===== config.mk =====
export PLATFORM = ihp-sg13g2
export DESIGN_NAME = itch_encoder
export DESIGN_NICKNAME = d
export VERILOG_FILES = /design/src/rtl/itch_encoder.sv
export SDC_FILE = /design/constraint.sdc
export NUM_CORES = 1
export LEC_CHECK = 0
export BUFFER_PORTS_ARGS = -buffer_cell sg13g2_buf_2
export CELL_PAD_IN_SITES_DETAIL_PLACEMENT = 0
export CELL_PAD_IN_SITES_GLOBAL_PLACEMENT = 1
export CORE_AREA = 18 18 276 279
export CTS_CLUSTER_SIZE = 5
export DETAILED_ROUTE_END_ITERATION = 7
export DIE_AREA = 0 0 294 297
export PLACE_DENSITY = 0.89
export SYNTH_ARGS = -nofsm -noshare
export SYNTH_HDL_FRONTEND = slang
export SYNTH_SLANG_ARGS = --single-unit

===== constraint.sdc =====
create_clock -name clk -period 14.7 [get_ports clk]
set_clock_uncertainty 0.2 [all_clocks]
set_input_delay 2.94 -clock clk [delete_from_list [all_inputs] [get_ports clk]]
set_output_delay 2.94 -clock clk [all_outputs]
set_load 0.05 [all_outputs]

===== src/rtl/itch_encoder.sv =====
// itch_encoder: serializes one canonical parsed order-book record per
// handshake into a big-endian ITCH 5.0 byte stream, one byte per cycle,
// with valid/ready backpressure on the output.
//
// Ports:
//   clk, rst       clock, asynchronous active-high reset
//   in_valid/in_ready          record handshake
//   parsed_type    1=A 2=X 3=D 4=U 5=E 6=P, anything else is dropped
//   order_ref, side, shares, price, new_order_ref, timestamp, misc_data
//                  record fields, captured on acceptance
//   out_byte/out_valid/out_ready  byte stream handshake
//   out_sop/out_eop            first/last byte markers (qualified by out_valid)
//   drop_err       one-cycle pulse after an unsupported record is accepted
//   msg_count      messages fully transmitted (wraps)
module itch_encoder #(
  parameter logic [15:0] STOCK_LOCATE = 16'h0000,
  parameter logic [15:0] TRACKING_NUM = 16'h0000,
  parameter logic [7:0]  STOCK_FILL   = 8'h20
) (
  input  logic        clk,
  input  logic        rst,
  input  logic        in_valid,
  output logic        in_ready,
  input  logic [3:0]  parsed_type,
  input  logic [63:0] order_ref,
  input  logic        side,
  input  logic [31:0] shares,
  input  logic [31:0] price,
  input  logic [63:0] new_order_ref,
  input  logic [47:0] timestamp,
  input  logic [63:0] misc_data,
  output logic [7:0]  out_byte,
  output logic        out_valid,
  input  logic        out_ready,
  output logic        out_sop,
  output logic        out_eop,
  output logic        drop_err,
  output logic [15:0] msg_count
);

  typedef enum logic {
    S_IDLE,
    S_SEND
  } state_t;

  state_t      state;
  logic [5:0]  idx;
  logic [3:0]  typ_l;
  logic [63:0] oref_l;
  logic        side_l;
  logic [31:0] shares_l;
  logic [31:0] price_l;
  logic [63:0] nref_l;
  logic [47:0] ts_l;
  logic [63:0] misc_l;

  function automatic logic supported(input logic [3:0] t);
    return (t >= 4'd1) && (t <= 4'd6);
  endfunction

  function automatic logic [5:0] msg_len(input logic [3:0] t);
    logic [5:0] n;
    case (t)
      4'd1:    n = 6'd36;
      4'd2:    n = 6'd23;
      4'd3:    n = 6'd19;
      4'd4:    n = 6'd35;
      4'd5:    n = 6'd31;
      4'd6:    n = 6'd44;
      default: n = 6'd0;
    endcase
    return n;
  endfunction

  // The whole message is laid out MSB-first in a 44-byte vector (zero padded
  // past LEN) so a single left shift by the byte index selects byte[i].
  function automatic logic [7:0] msg_byte(
    input logic [3:0]  t,
    input logic [63:0] oref,
    input logic        sd,
    input logic [31:0] sh,
    input logic [31:0] pr,
    input logic [63:0] nref,
    input logic [47:0] ts,
    input logic [63:0] misc,
    input logic [5:0]  i
  );
    logic [351:0] m;
    logic [87:0]  hdr;
    logic [7:0]   tc;
    logic [7:0]   sc;
    sc = sd ? 8'h42 : 8'h53;
    case (t)
      4'd1:    tc = 8'h41;
      4'd2:    tc = 8'h58;
      4'd3:    tc = 8'h44;
      4'd4:    tc = 8'h55;
      4'd5:    tc = 8'h45;
      4'd6:    tc = 8'h50;
      default: tc = 8'h00;
    endcase
    hdr = {tc, STOCK_LOCATE, TRACKING_NUM, ts};
    case (t)
      4'd1:    m = {hdr, oref, sc, sh, misc, pr, 64'd0};
      4'd2:    m = {hdr, oref, sh, 168'd0};
      4'd3:    m = {hdr, oref, 200'd0};
      4'd4:    m = {hdr, misc, nref, sh, pr, 72'd0};
      4'd5:    m = {hdr, oref, sh, misc, 104'd0};
      4'd6:    m = {hdr, oref, sc, sh, {8{STOCK_FILL}}, pr, misc};
      default: m = '0;
    endcase
    m = m << {i, 3'b000};
    return m[351:344];
  endfunction

  // Combinational so that it is low for the whole reset and high on the
  // first idle cycle after release.
  assign in_ready = (state == S_IDLE) && !rst;

  always_ff @(posedge clk or posedge rst) begin
    if (rst) begin
      state     <= S_IDLE;
      idx       <= '0;
      typ_l     <= '0;
      oref_l    <= '0;
      side_l    <= 1'b0;
      shares_l  <= '0;
      price_l   <= '0;
      nref_l    <= '0;
      ts_l      <= '0;
      misc_l    <= '0;
      out_byte  <= '0;
      out_valid <= 1'b0;
      out_sop   <= 1'b0;
      out_eop   <= 1'b0;
      drop_err  <= 1'b0;
      msg_count <= '0;
    end else begin
      drop_err <= 1'b0;
      case (state)
        S_IDLE: begin
          if (in_valid && in_ready) begin
            if (supported(parsed_type)) begin
              typ_l     <= parsed_type;
              oref_l    <= order_ref;
              side_l    <= side;
              shares_l  <= shares;
              price_l   <= price;
              nref_l    <= new_order_ref;
              ts_l      <= timestamp;
              misc_l    <= misc_data;
              idx       <= '0;
              // Byte 0 is built straight from the inputs so it is presented
              // the cycle after acceptance.
              out_byte  <= msg_byte(parsed_type, order_ref, side, shares, price,
                                    new_order_ref, timestamp, misc_data, 6'd0);
              out_valid <= 1'b1;
              out_sop   <= 1'b1;
              out_eop   <= 1'b0;
              state     <= S_SEND;
            end else begin
              drop_err <= 1'b1;
            end
          end
        end
        S_SEND: begin
          if (out_ready) begin
            idx <= idx + 6'd1;
            if (out_eop) begin
              out_valid <= 1'b0;
              out_sop   <= 1'b0;
              out_eop   <= 1'b0;
              msg_count <= msg_count + 16'd1;
              state     <= S_IDLE;
            end else begin
              out_byte <= msg_byte(typ_l, oref_l, side_l, shares_l, price_l,
                                   nref_l, ts_l, misc_l, idx + 6'd1);
              out_sop  <= 1'b0;
              out_eop  <= ((idx + 6'd2) == msg_len(typ_l));
            end
          end
        end
        default: state <= S_IDLE;
      endcase
    end
  end

endmodule


==> impl_metrics.toml, run 1 <==
[run_status]
status = "finished, violations left"
violations = "fanout limit"

[worst_hold_path]
hold_path_class = "flop to flop"

[power]
p_per_area_nw_per_um2 = 116.9
p_leak_uw = 1.942
power.total_uw = 4762
ir_drop_uv = 2045

[clock_tree]
cts_sinks = 344
clockBufferDepth = 3
clkLatencyLatePin_ns = 0.41
cts_buffers = 86
clock-root-buffer = "buf_8"
cts_max_level = 4
tritoncts = "done"
cts_resized = 0
clk_pin_slew_ns = 0.02
hold_buffers = 0
postCtsSetupRepairBufs = 0

[synth]
synth.avg_cell_area_sq_um = 20.77
ys_ff_latch = 344
synth_nets = 1928
yosysSeqAreaShare_pct = 50.25
syn_area_sq_um = 33540
synth.distinct_cells = 38
yosysWarnings = 1
syn_inst = 1615

[timing]
period_share_pct = 43.60
period_minus_slack_ns = 6.410
fmax_ghz = 0.1560
hold_violations = 0
drv_slew = 0
fin_setup_tns_ns = 0
tightest_slew_ns = 0.7197
slew_headroom_pct = 71.30
grt_setup_unrepaired = "false"
worst_slack_ns = 8.290
drv_fanout = 1
setup_viol_count_final = 0
hold_slack_ns = 0.09181

[final_layout]
final_cell_mix = "344 x mux2_1, 344 x dfrbpq_1, 341 x buf_2, 210 x buf_1, 118 x o21ai_1"
antenna_cells = 0
drive_gt1_share_pct = 21.36
syn2layout_area_growth_pct = 21.45
final_net_count = 2405

[placement]
hpwl_mm = 71.88
dp_slack_ns = 8.294
port_buffers = 341
place_congestion = 0.5858

[routing]
wirelength_mm = 90.19
antenna_left = 0
drc = 0
post_drt_via_cell_ratio = 7.254
wl_per_cell_microns = 42.91
drtIter0Drc = 1376
dr.pass1.iters = 5
num_vias = 15248

[setup_path]
crit_family = "buffers and inverters"
cp_max_fo = 2
crit_type = "input port to output pin"
cp.required_ns = 11.56
worst-r2r-setup-slack_ns = 11.17
cp-start-kind = "input port"
arrival_ns = 3.27
crit_top_cell = "buf_2"
cpMaxStageDelayCell = "buf_2"
slowest_delay_ns = 0.17
critPathBufInv = 2
critPathCaptureType = "output pin"
worstPathCellList = "buf_2 -> nor2_1 -> buf_2"

[floorplanning]
dieHeight_microns = 297
start_util_pct = 50.63
die_area_sq_um = 87320
die_w_microns = 294
core_sq_um = 66250
io-pin-count = 342
nWellTaps = 0
rows = 68

[grt]
grt_util_all_layers_pct = 13.16
grt_overflow_total = 0
grt_pass1_wl_mm = 129.3
grt_max_degree = 17
grt_pass1_vias = 15961
antenna_found_initial = 0

[job]
cap_violations = 0
## stage by stage
| step | util [%] | cell area, sq um | instances |
|---|---|---|---|
| finish | 61.49 | 40740 | 2102 |
| global route | 61.49 | 40740 | 2102 |
| CTS | 61.49 | 40740 | 2102 |
| detailed placement | 54.87 | 36350 | 2004 |
| global placement | 54.87 | 36350 | 2004 |
| floorplan | - | 33540 | 1615 |
## worst reg2reg max path: stages (launching register included)
cell and delay (ns):
dfrbpq_1 0.33, buf_1 0.29, buf_1 0.20, buf_1 0.24, buf_1 0.20, buf_1 0.21
buf_1 0.22, buf_1 0.31, mux4_1 0.38, a22oi_1 0.15, a21oi_1 0.11, a221oi_1 0.27
nor3_1 0.12, or3_1 0.17
## sequential cells by signal, summed over array words and instances, names as in the netlist
register,cells
oref_l,64
idx,6
out_valid,1
price_l,32
out_eop,1
out_sop,1
side_l,1
drop_err,1
ts_l,48
typ_l,4
misc_l,64
out_byte,8
msg_count,16
state,1
nref_l,64
shares_l,32
## cells in the mapped netlist
cell,number,area (sq um)
nand2b_1,23,208.7
nand3b_1,4,50.80
nor2b_1,11,99.79
nor3_1,19,172.4
and2_1,38,344.7
and4_2,1,16.33
or3_1,4,50.80
nand4_1,17,185.1
and2_2,1,10.89
or4_1,2,29.03
mux4_1,41,1562
nand2_2,1,10.89
or2_1,7,63.50
a221oi_1,50,725.8
inv_1,26,141.5
buf_1,39,283.0
nor4_2,1,21.77
nor4_1,3,32.66
and4_1,3,43.55
a22oi_1,90,976.4
a21oi_1,60,544.3
inv_2,1,7.258
and3_1,9,114.3
nor2b_2,2,25.40
xnor2_1,22,319.3
nand2_1,81,587.9
dfrbpq_1,344,16850
nand3_1,33,299.4
buf_8,14,330.2
o21ai_1,118,1070
xor2_1,8,116.1
nor2_1,58,420.9
buf_2,77,698.5
mux2_1,344,6242
nor2_2,4,43.55
a21o_1,27,342.9
buf_4,31,450.0
buf_16,1,45.36
## metal layers
metal	vias to the layer above	wire length, microns	GRT usage [%]
Metal5	-	619	0.1628
Metal4	50	6948	1.558
Metal3	763	41210	21.81
Metal2	7229	41410	29.89
Metal1	7206	-	-
## where the power goes
part | internal (uW) | switching (uW) | total [uW]
registers | 1860 | 247 | 2110
clock network | 950 | 366 | 1320
logic | 611 | 721 | 1330
total | 3430 | 1330 | 4760
## cells by family (layout without fill, tap and decap cells)
| family | Yosys count | in the layout | share of synthesized area (%) |
|---|---|---|---|
| AOI/OAI and AO/OA | 345 | 345 | 10.91 |
| xor gates and xnor gates | 30 | 30 | 1.298 |
| buffers and inverters | 189 | 676 | 5.832 |
| DFF | 344 | 344 | 50.25 |
| muxes | 385 | 385 | 23.27 |
| and+or+nand+nor | 322 | 322 | 8.445 |
## worst paths after layout
| path | startpoint | cells past startpoint | end |
|---|---|---|---|
| max reg2reg | idx[0]$_DFFE_PP0P_ | 13 | out_byte[5]$_DFFE_PP0P_ |
| min in group asynchronous | rst | 3 | idx[1]$_DFFE_PP0P_ |
| min | msg_count[15]$_DFFE_PP0P_ | 1 | msg_count[15]$_DFFE_PP0P_ |
| min reg2reg | msg_count[15]$_DFFE_PP0P_ | 1 | msg_count[15]$_DFFE_PP0P_ |
| max | rst | 3 | in_ready |
| max in group asynchronous | rst | 9 | shares_l[23]$_DFFE_PP0P_ |
## final cells by class
cell class              instances  area (sq um)
fillers                      3144         25520
flip-flops and latches        344         16850
multi-input cells            1082         14730
repair buffers                551          4618
clock buffers                  97          4378
inverters                      27         148.8
clock inverters                 1         5.443
Note: power is estimated with default switching activity, not from simulation.
==> inputs of run 2 (changes only) <==
--- a/config.mk
+++ b/config.mk
@@ -8,11 +8,11 @@
 export BUFFER_PORTS_ARGS = -buffer_cell sg13g2_buf_2
 export CELL_PAD_IN_SITES_DETAIL_PLACEMENT = 0
 export CELL_PAD_IN_SITES_GLOBAL_PLACEMENT = 1
-export CORE_AREA = 18 18 276 279
+export CORE_AREA = 18 18 299 302
 export CTS_CLUSTER_SIZE = 5
 export DETAILED_ROUTE_END_ITERATION = 7
-export DIE_AREA = 0 0 294 297
-export PLACE_DENSITY = 0.89
+export DIE_AREA = 0 0 317 320
+export PLACE_DENSITY = 0.8
 export SYNTH_ARGS = -nofsm -noshare
 export SYNTH_HDL_FRONTEND = slang
 export SYNTH_SLANG_ARGS = --single-unit
==> constraint.sdc (replaced) <==
create_clock -name clk -period 5.8 [get_ports clk]
set_clock_uncertainty 0.2 [all_clocks]
set_input_delay 1.16 -clock clk [delete_from_list [all_inputs] [get_ports clk]]
set_output_delay 1.16 -clock clk [all_outputs]
set_load 0.05 [all_outputs]
==> run 2 against run 1 <==
Compared with the run above:
- the run still ends with fanout limit unresolved
- hold slack worse by 0.010 ns
- sequential share of layout area about the same
- clock power rose to 2.5 times the previous value
- die area rose by 16%
- worst setup slack worse by 5.7 ns
- non-clock buffer count up 2
- register-to-register slack worse by 8.5 ns
- routed wire length is 1.6% higher
- clock-buffer cell count stayed put
- sequential cell count unchanged
- highest routed layer unchanged
- combinational power rose to 2.5 times the previous value
- via count decreased by 1.5%
==> impl_metrics.toml, run 2 (same netlist as run 1, synthesis figures left out) <==
[run_status]
status = "finished, violations left"
violations = "fanout limit"

[final_layout]
antenna_cells = 0
final_cell_mix = "344 x mux2_1, 344 x dfrbpq_1, 343 x buf_2, 210 x buf_1, 118 x o21ai_1"
fin_area_sq_um = 40780
multiInputGateArea_sq_um = 14730
nFillCells = 4159
drive_gt1_share_pct = 21.48
seqCellArea_sq_um = 16850
final_net_count = 2407
reg_top3 = "misc_l: 64 flops, nref_l: 64 flops, oref_l: 64 flops"
syn2layout_area_growth_pct = 21.57

[clock_tree]
cts_sinks = 344
clock-root-buffer = "buf_16"
postCtsSetupRepairBufs = 0
cts_max_level = 4
hold_buffers = 0
cts_buffers = 86
cts_resized = 0
clk_pin_slew_ns = 0.02
clkLatencyLatePin_ns = 0.32
tritoncts = "done"
clockBufferDepth = 3

[floorplanning]
nWellTaps = 0
dieHeight_microns = 320
core_sq_um = 78410
start_util_pct = 42.78
io-pin-count = 342
die_w_microns = 317
rows = 74
die_area_sq_um = 101400

[setup_path]
cp-start-kind = "input port"
worstPathCellList = "buf_2 -> nor2_1 -> nand2_1 -> nor4_2 -> buf_1 -> buf_1 -> buf_1 -> buf_1 -> buf_1 -> mux2_1"
arrival_ns = 3.21
crit_top_cell = "buf_1"
cp_max_fo = 8
cpMaxStageDelayCell = "nor4_2"
crit_family = "buffers and inverters"
slowest_delay_ns = 0.34
cp.required_ns = 5.79
critPathBufInv = 6
critPathCaptureType = "flop"
crit_type = "input port to flop"

[power]
p_leak_uw = 2.687
p_per_area_nw_per_um2 = 295.6
ir_drop_uv = 5457

[grt]
grt_overflow_total = 0
grt_util_all_layers_pct = 11.51
antenna_found_initial = 0
grtUsagemetal3_pct = 19.22
grt_pass1_vias = 15801
grt_pass1_wl_mm = 130.1
grt_max_degree = 17
grt-busiest-layer = "Metal2"
grt_use_metal4_pct = 0.6705
grt_util_metal2_pct = 26.86

[routing]
metal3_length_mm = 42.33
drc = 0
antenna_left = 0
wl_metal4_mm = 6.341
dr.pass1.iters = 5
num_vias = 15018
wirelength_mm = 91.62
post_drt_via_cell_ratio = 7.138
wl_per_cell_microns = 43.55
drtIter0Drc = 1385
wl_metal2_mm = 42.41

[timing]
drv_slew = 0
slew_headroom_pct = 71.77
hold_violations = 0
tightest_slew_ns = 0.7077
fmax_ghz = 0.3106
period_share_pct = 55.51
grt_setup_unrepaired = "false"
drv_fanout = 1
period_minus_slack_ns = 3.220
fin_setup_tns_ns = 0
setup_viol_count_final = 0

[placement]
place_area_sq_um = 36370
hpwl_mm = 74.76
port_buffers = 341
place_congestion = 0.5714

[worst_hold_path]
hold_path_class = "flop to flop"

[job]
cap_violations = 0
==> run 2: through the flow <==
step           utilization [%]  setup WS (ns)  instances  hold WS [ns]  power, uW
2_1_floorplan                -          1.309       1615       0.09046       7621
3_3_place_gp             46.39          2.396       2006       0.07208       8579
3_5_place_dp             46.39          2.311       2006       0.07168       8638
4_1_cts                  52.01          2.660       2104       0.08247      12000
5_1_grt                  52.01          2.436       2104       0.08645      12490
6_report                 52.01          2.581       2104       0.08162      12060
==> run 2: worst reg2reg max path, stage delays in order (launching register included) <==
cell and delay (ns):
dfrbpq_1 0.25, buf_1 0.25, buf_1 0.22, buf_1 0.20, buf_1 0.22, buf_1 0.22, inv_2 0.13, buf_1 0.19
buf_1 0.22, a221oi_1 0.22, nand2b_1 0.12, nand4_1 0.26, and4_1 0.20, a22oi_1 0.07
==> run 2: power by group <==
group	switching (uW)	internal, uW	total (uW)
registers	617	4730	5340
logic	1820	1550	3370
clock network	923	2420	3340
==> run 2: layout make-up <==
cell class | instances | area share [%]
Clock buffer | 97 | 10.79
Inverter | 27 | 0.3693
Clock inverter | 1 | 0.01335
Timing Repair Buffer | 553 | 11.37
Multi-Input combinational cell | 1082 | 36.13
Sequential cell | 344 | 41.33
==> run 2: per-layer routing <==
metal   share of wire [%]  vias up
Metal5               0.59        -
Metal4                6.9       47
Metal3                 46      707
Metal2                 46     7060
Metal1                  -     7204
==> run 2: final timing paths <==
kind | from | end | slack (ns) | depth (start not counted)
min in group asynchronous | rst | shares_l[1]$_DFFE_PP0P_ | 0.92 | 2
hold reg to reg | msg_count[15]$_DFFE_PP0P_ | msg_count[15]$_DFFE_PP0P_ | 0.08 | 1
setup / recovery | rst | oref_l[31]$_DFFE_PP0P_ | 2.58 | 10
hold / removal | msg_count[15]$_DFFE_PP0P_ | msg_count[15]$_DFFE_PP0P_ | 0.08 | 1
max in group asynchronous | rst | oref_l[30]$_DFFE_PP0P_ | 3.18 | 8
setup reg to reg | idx[1]$_DFFE_PP0P_ | out_byte[6]$_DFFE_PP0P_ | 2.70 | 13
==> inputs of run 3 (changes only) <==
==> constraint.sdc (replaced) <==
create_clock -name clk -period 2.7 [get_ports clk]
set_clock_uncertainty 0.2 [all_clocks]
set_input_delay 0.54 -clock clk [delete_from_list [all_inputs] [get_ports clk]]
set_output_delay 0.54 -clock clk [all_outputs]
set_load 0.05 [all_outputs]
==> run 3 against run 2 <==
Compared with the run above:
- the run still ends with fanout limit unresolved
- final cell count rose by 2.9%
- final area rose by 1.5%
- die area did not move
- combinational power rose by 120%
- largest cell class unchanged
==> impl_metrics.toml, run 3 (same netlist as run 1, synthesis figures left out) <==
[grt]
grt_pass1_vias = 16393
grt_overflow_total = 0
grt_util_all_layers_pct = 12.00
antenna_found_initial = 0
grt_max_degree = 17
grt_pass1_wl_mm = 135.1

[setup_path]
cp-start-kind = "flop"
worstPathCellList = "buf_2 -> inv_1 -> buf_1 -> nand2_1 -> o21ai_1 -> a22oi_1 -> o21ai_1 -> a21o_1 -> nand3_1 -> a22oi_1"
cp.required_ns = 2.68
critPathCaptureType = "flop"
crit_family = "compound AO/OA/AOI/OAI gates"
arrival_ns = 2.29
cp_max_fo = 7
crit_type = "flop to flop"
slowest_delay_ns = 0.31
cpMaxStageDelayCell = "o21ai_1"
critPathBufInv = 3

[clock_tree]
clkLatencyLatePin_ns = 0.34
cts_max_level = 4
cts_sinks = 344
hold_buffers = 0
clockBufferDepth = 3
tritoncts = "done"
postCtsSetupRepairBufs = 0
cts_resized = 0
clk_pin_slew_ns = 0.03
cts_buffers = 86
clock-root-buffer = "buf_16"

[timing]
drv_slew = 0
period_share_pct = 85.52
grt_setup_unrepaired = "false"
setup_viol_count_final = 0
slew_headroom_pct = 83.00
tightest_slew_ns = 0.4263
fmax_ghz = 0.4331
drv_fanout = 1
fin_setup_tns_ns = 0
hold_violations = 0
worst_slack_ns = 0.3910
period_minus_slack_ns = 2.309

[routing]
drtIter0Drc = 1358
wl_metal2_mm = 43.35
num_vias = 15602
drc = 0
wl_per_cell_microns = 44.09
wl_metal4_mm = 7.330
antenna_left = 0
dr.pass1.iters = 5
wirelength_mm = 95.46
metal3_length_mm = 44.36
post_drt_via_cell_ratio = 7.206

[floorplanning]
dieHeight_microns = 320
die_w_microns = 317
core_sq_um = 78410
die_area_sq_um = 101400
nWellTaps = 0
rows = 74
start_util_pct = 42.78
io-pin-count = 342

[placement]
place_congestion = 0.6314
dp_slack_ns = 0.3662
hpwl_mm = 77.69
port_buffers = 341

[final_layout]
antenna_cells = 0
multiInputGateArea_sq_um = 14730
mostFrequentLayoutCell = "buf_2"
final_net_count = 2468
nFillCells = 4160
seqCellArea_sq_um = 16850
drive_gt1_share_pct = 22.77
final_cell_mix = "377 x buf_2, 344 x mux2_1, 344 x dfrbpq_1, 230 x buf_1, 118 x o21ai_1"
reg_top3 = "misc_l: 64 flops, nref_l: 64 flops, oref_l: 64 flops"
syn2layout_area_growth_pct = 23.38

[run_status]
status = "finished, violations left"
violations = "fanout limit"

[power]
p_per_area_nw_per_um2 = 633.7
ir_drop_uv = 17450
p_leak_uw = 2.648

[worst_hold_path]
hold_path_class = "flop to flop"

[job]
cap_violations = 0
==> run 3: cell types whose count changed in the layout (fill, tap and decap cells not counted) <==
cell	previous run	this run
buf_2	343	377
buf_1	210	230
buf_4	0	4
buf_8	0	2
buf_16	97	98
inv_2	2	1
inv_4	0	1
==> run 3: metrics by stage <==
step | hold slack, ns | util, % | std cells | area, sq um | total power, uW
after floorplan | 0.09046 | - | 1615 | 33550 | 16320
after global placement | 0.07277 | 47.15 | 2066 | 36970 | 18710
after detailed placement | 0.08074 | 47.16 | 2067 | 36980 | 18810
after CTS | 0.08833 | 52.78 | 2165 | 41390 | 26050
after global routing | 0.009799 | 52.78 | 2165 | 41390 | 27110
final | 0.08094 | 52.78 | 2165 | 41390 | 26230
==> run 3: worst paths after layout <==
path / slack, ns / startpoint / end / cells past startpoint
setup / recovery: 0.39 / idx[0]$_DFFE_PP0P_ / out_byte[6]$_DFFE_PP0P_ / 10
hold / removal: 0.08 / msg_count[15]$_DFFE_PP0P_ / msg_count[15]$_DFFE_PP0P_ / 1
setup reg to reg: 0.39 / idx[0]$_DFFE_PP0P_ / out_byte[6]$_DFFE_PP0P_ / 10
hold reg to reg: 0.08 / msg_count[15]$_DFFE_PP0P_ / msg_count[15]$_DFFE_PP0P_ / 1
max in group asynchronous: 1.15 / rst / oref_l[10]$_DFFE_PP0P_ / 6
min in group asynchronous: 0.40 / rst / ts_l[2]$_DFFE_PP0P_ / 3
==> run 3: cell type report <==
cell class              instances  share of cell area, %
flip-flops and latches        344                  40.72
multi-input cells            1082                  35.60
repair buffers                614                  12.66
clock buffers                  97                  10.63
inverters                      27                 0.3726
clock inverters                 1                0.01315
==> run 3: layer usage <==
layer / part of all wire [%] / up-vias / GRT usage (%)
Metal4: 7.7 / 45 / 1.210
Metal1: - / 7359 / -
Metal5: 0.44 / - / 0.09349
Metal3: 46 / 796 / 20.06
Metal2: 45 / 7402 / 27.49
==> run 3: where the power goes <==
part	total [uW]	switching, uW	internal (uW)
clock network	7190	1990	5200
logic	7450	3990	3460
registers	11600	1430	10200
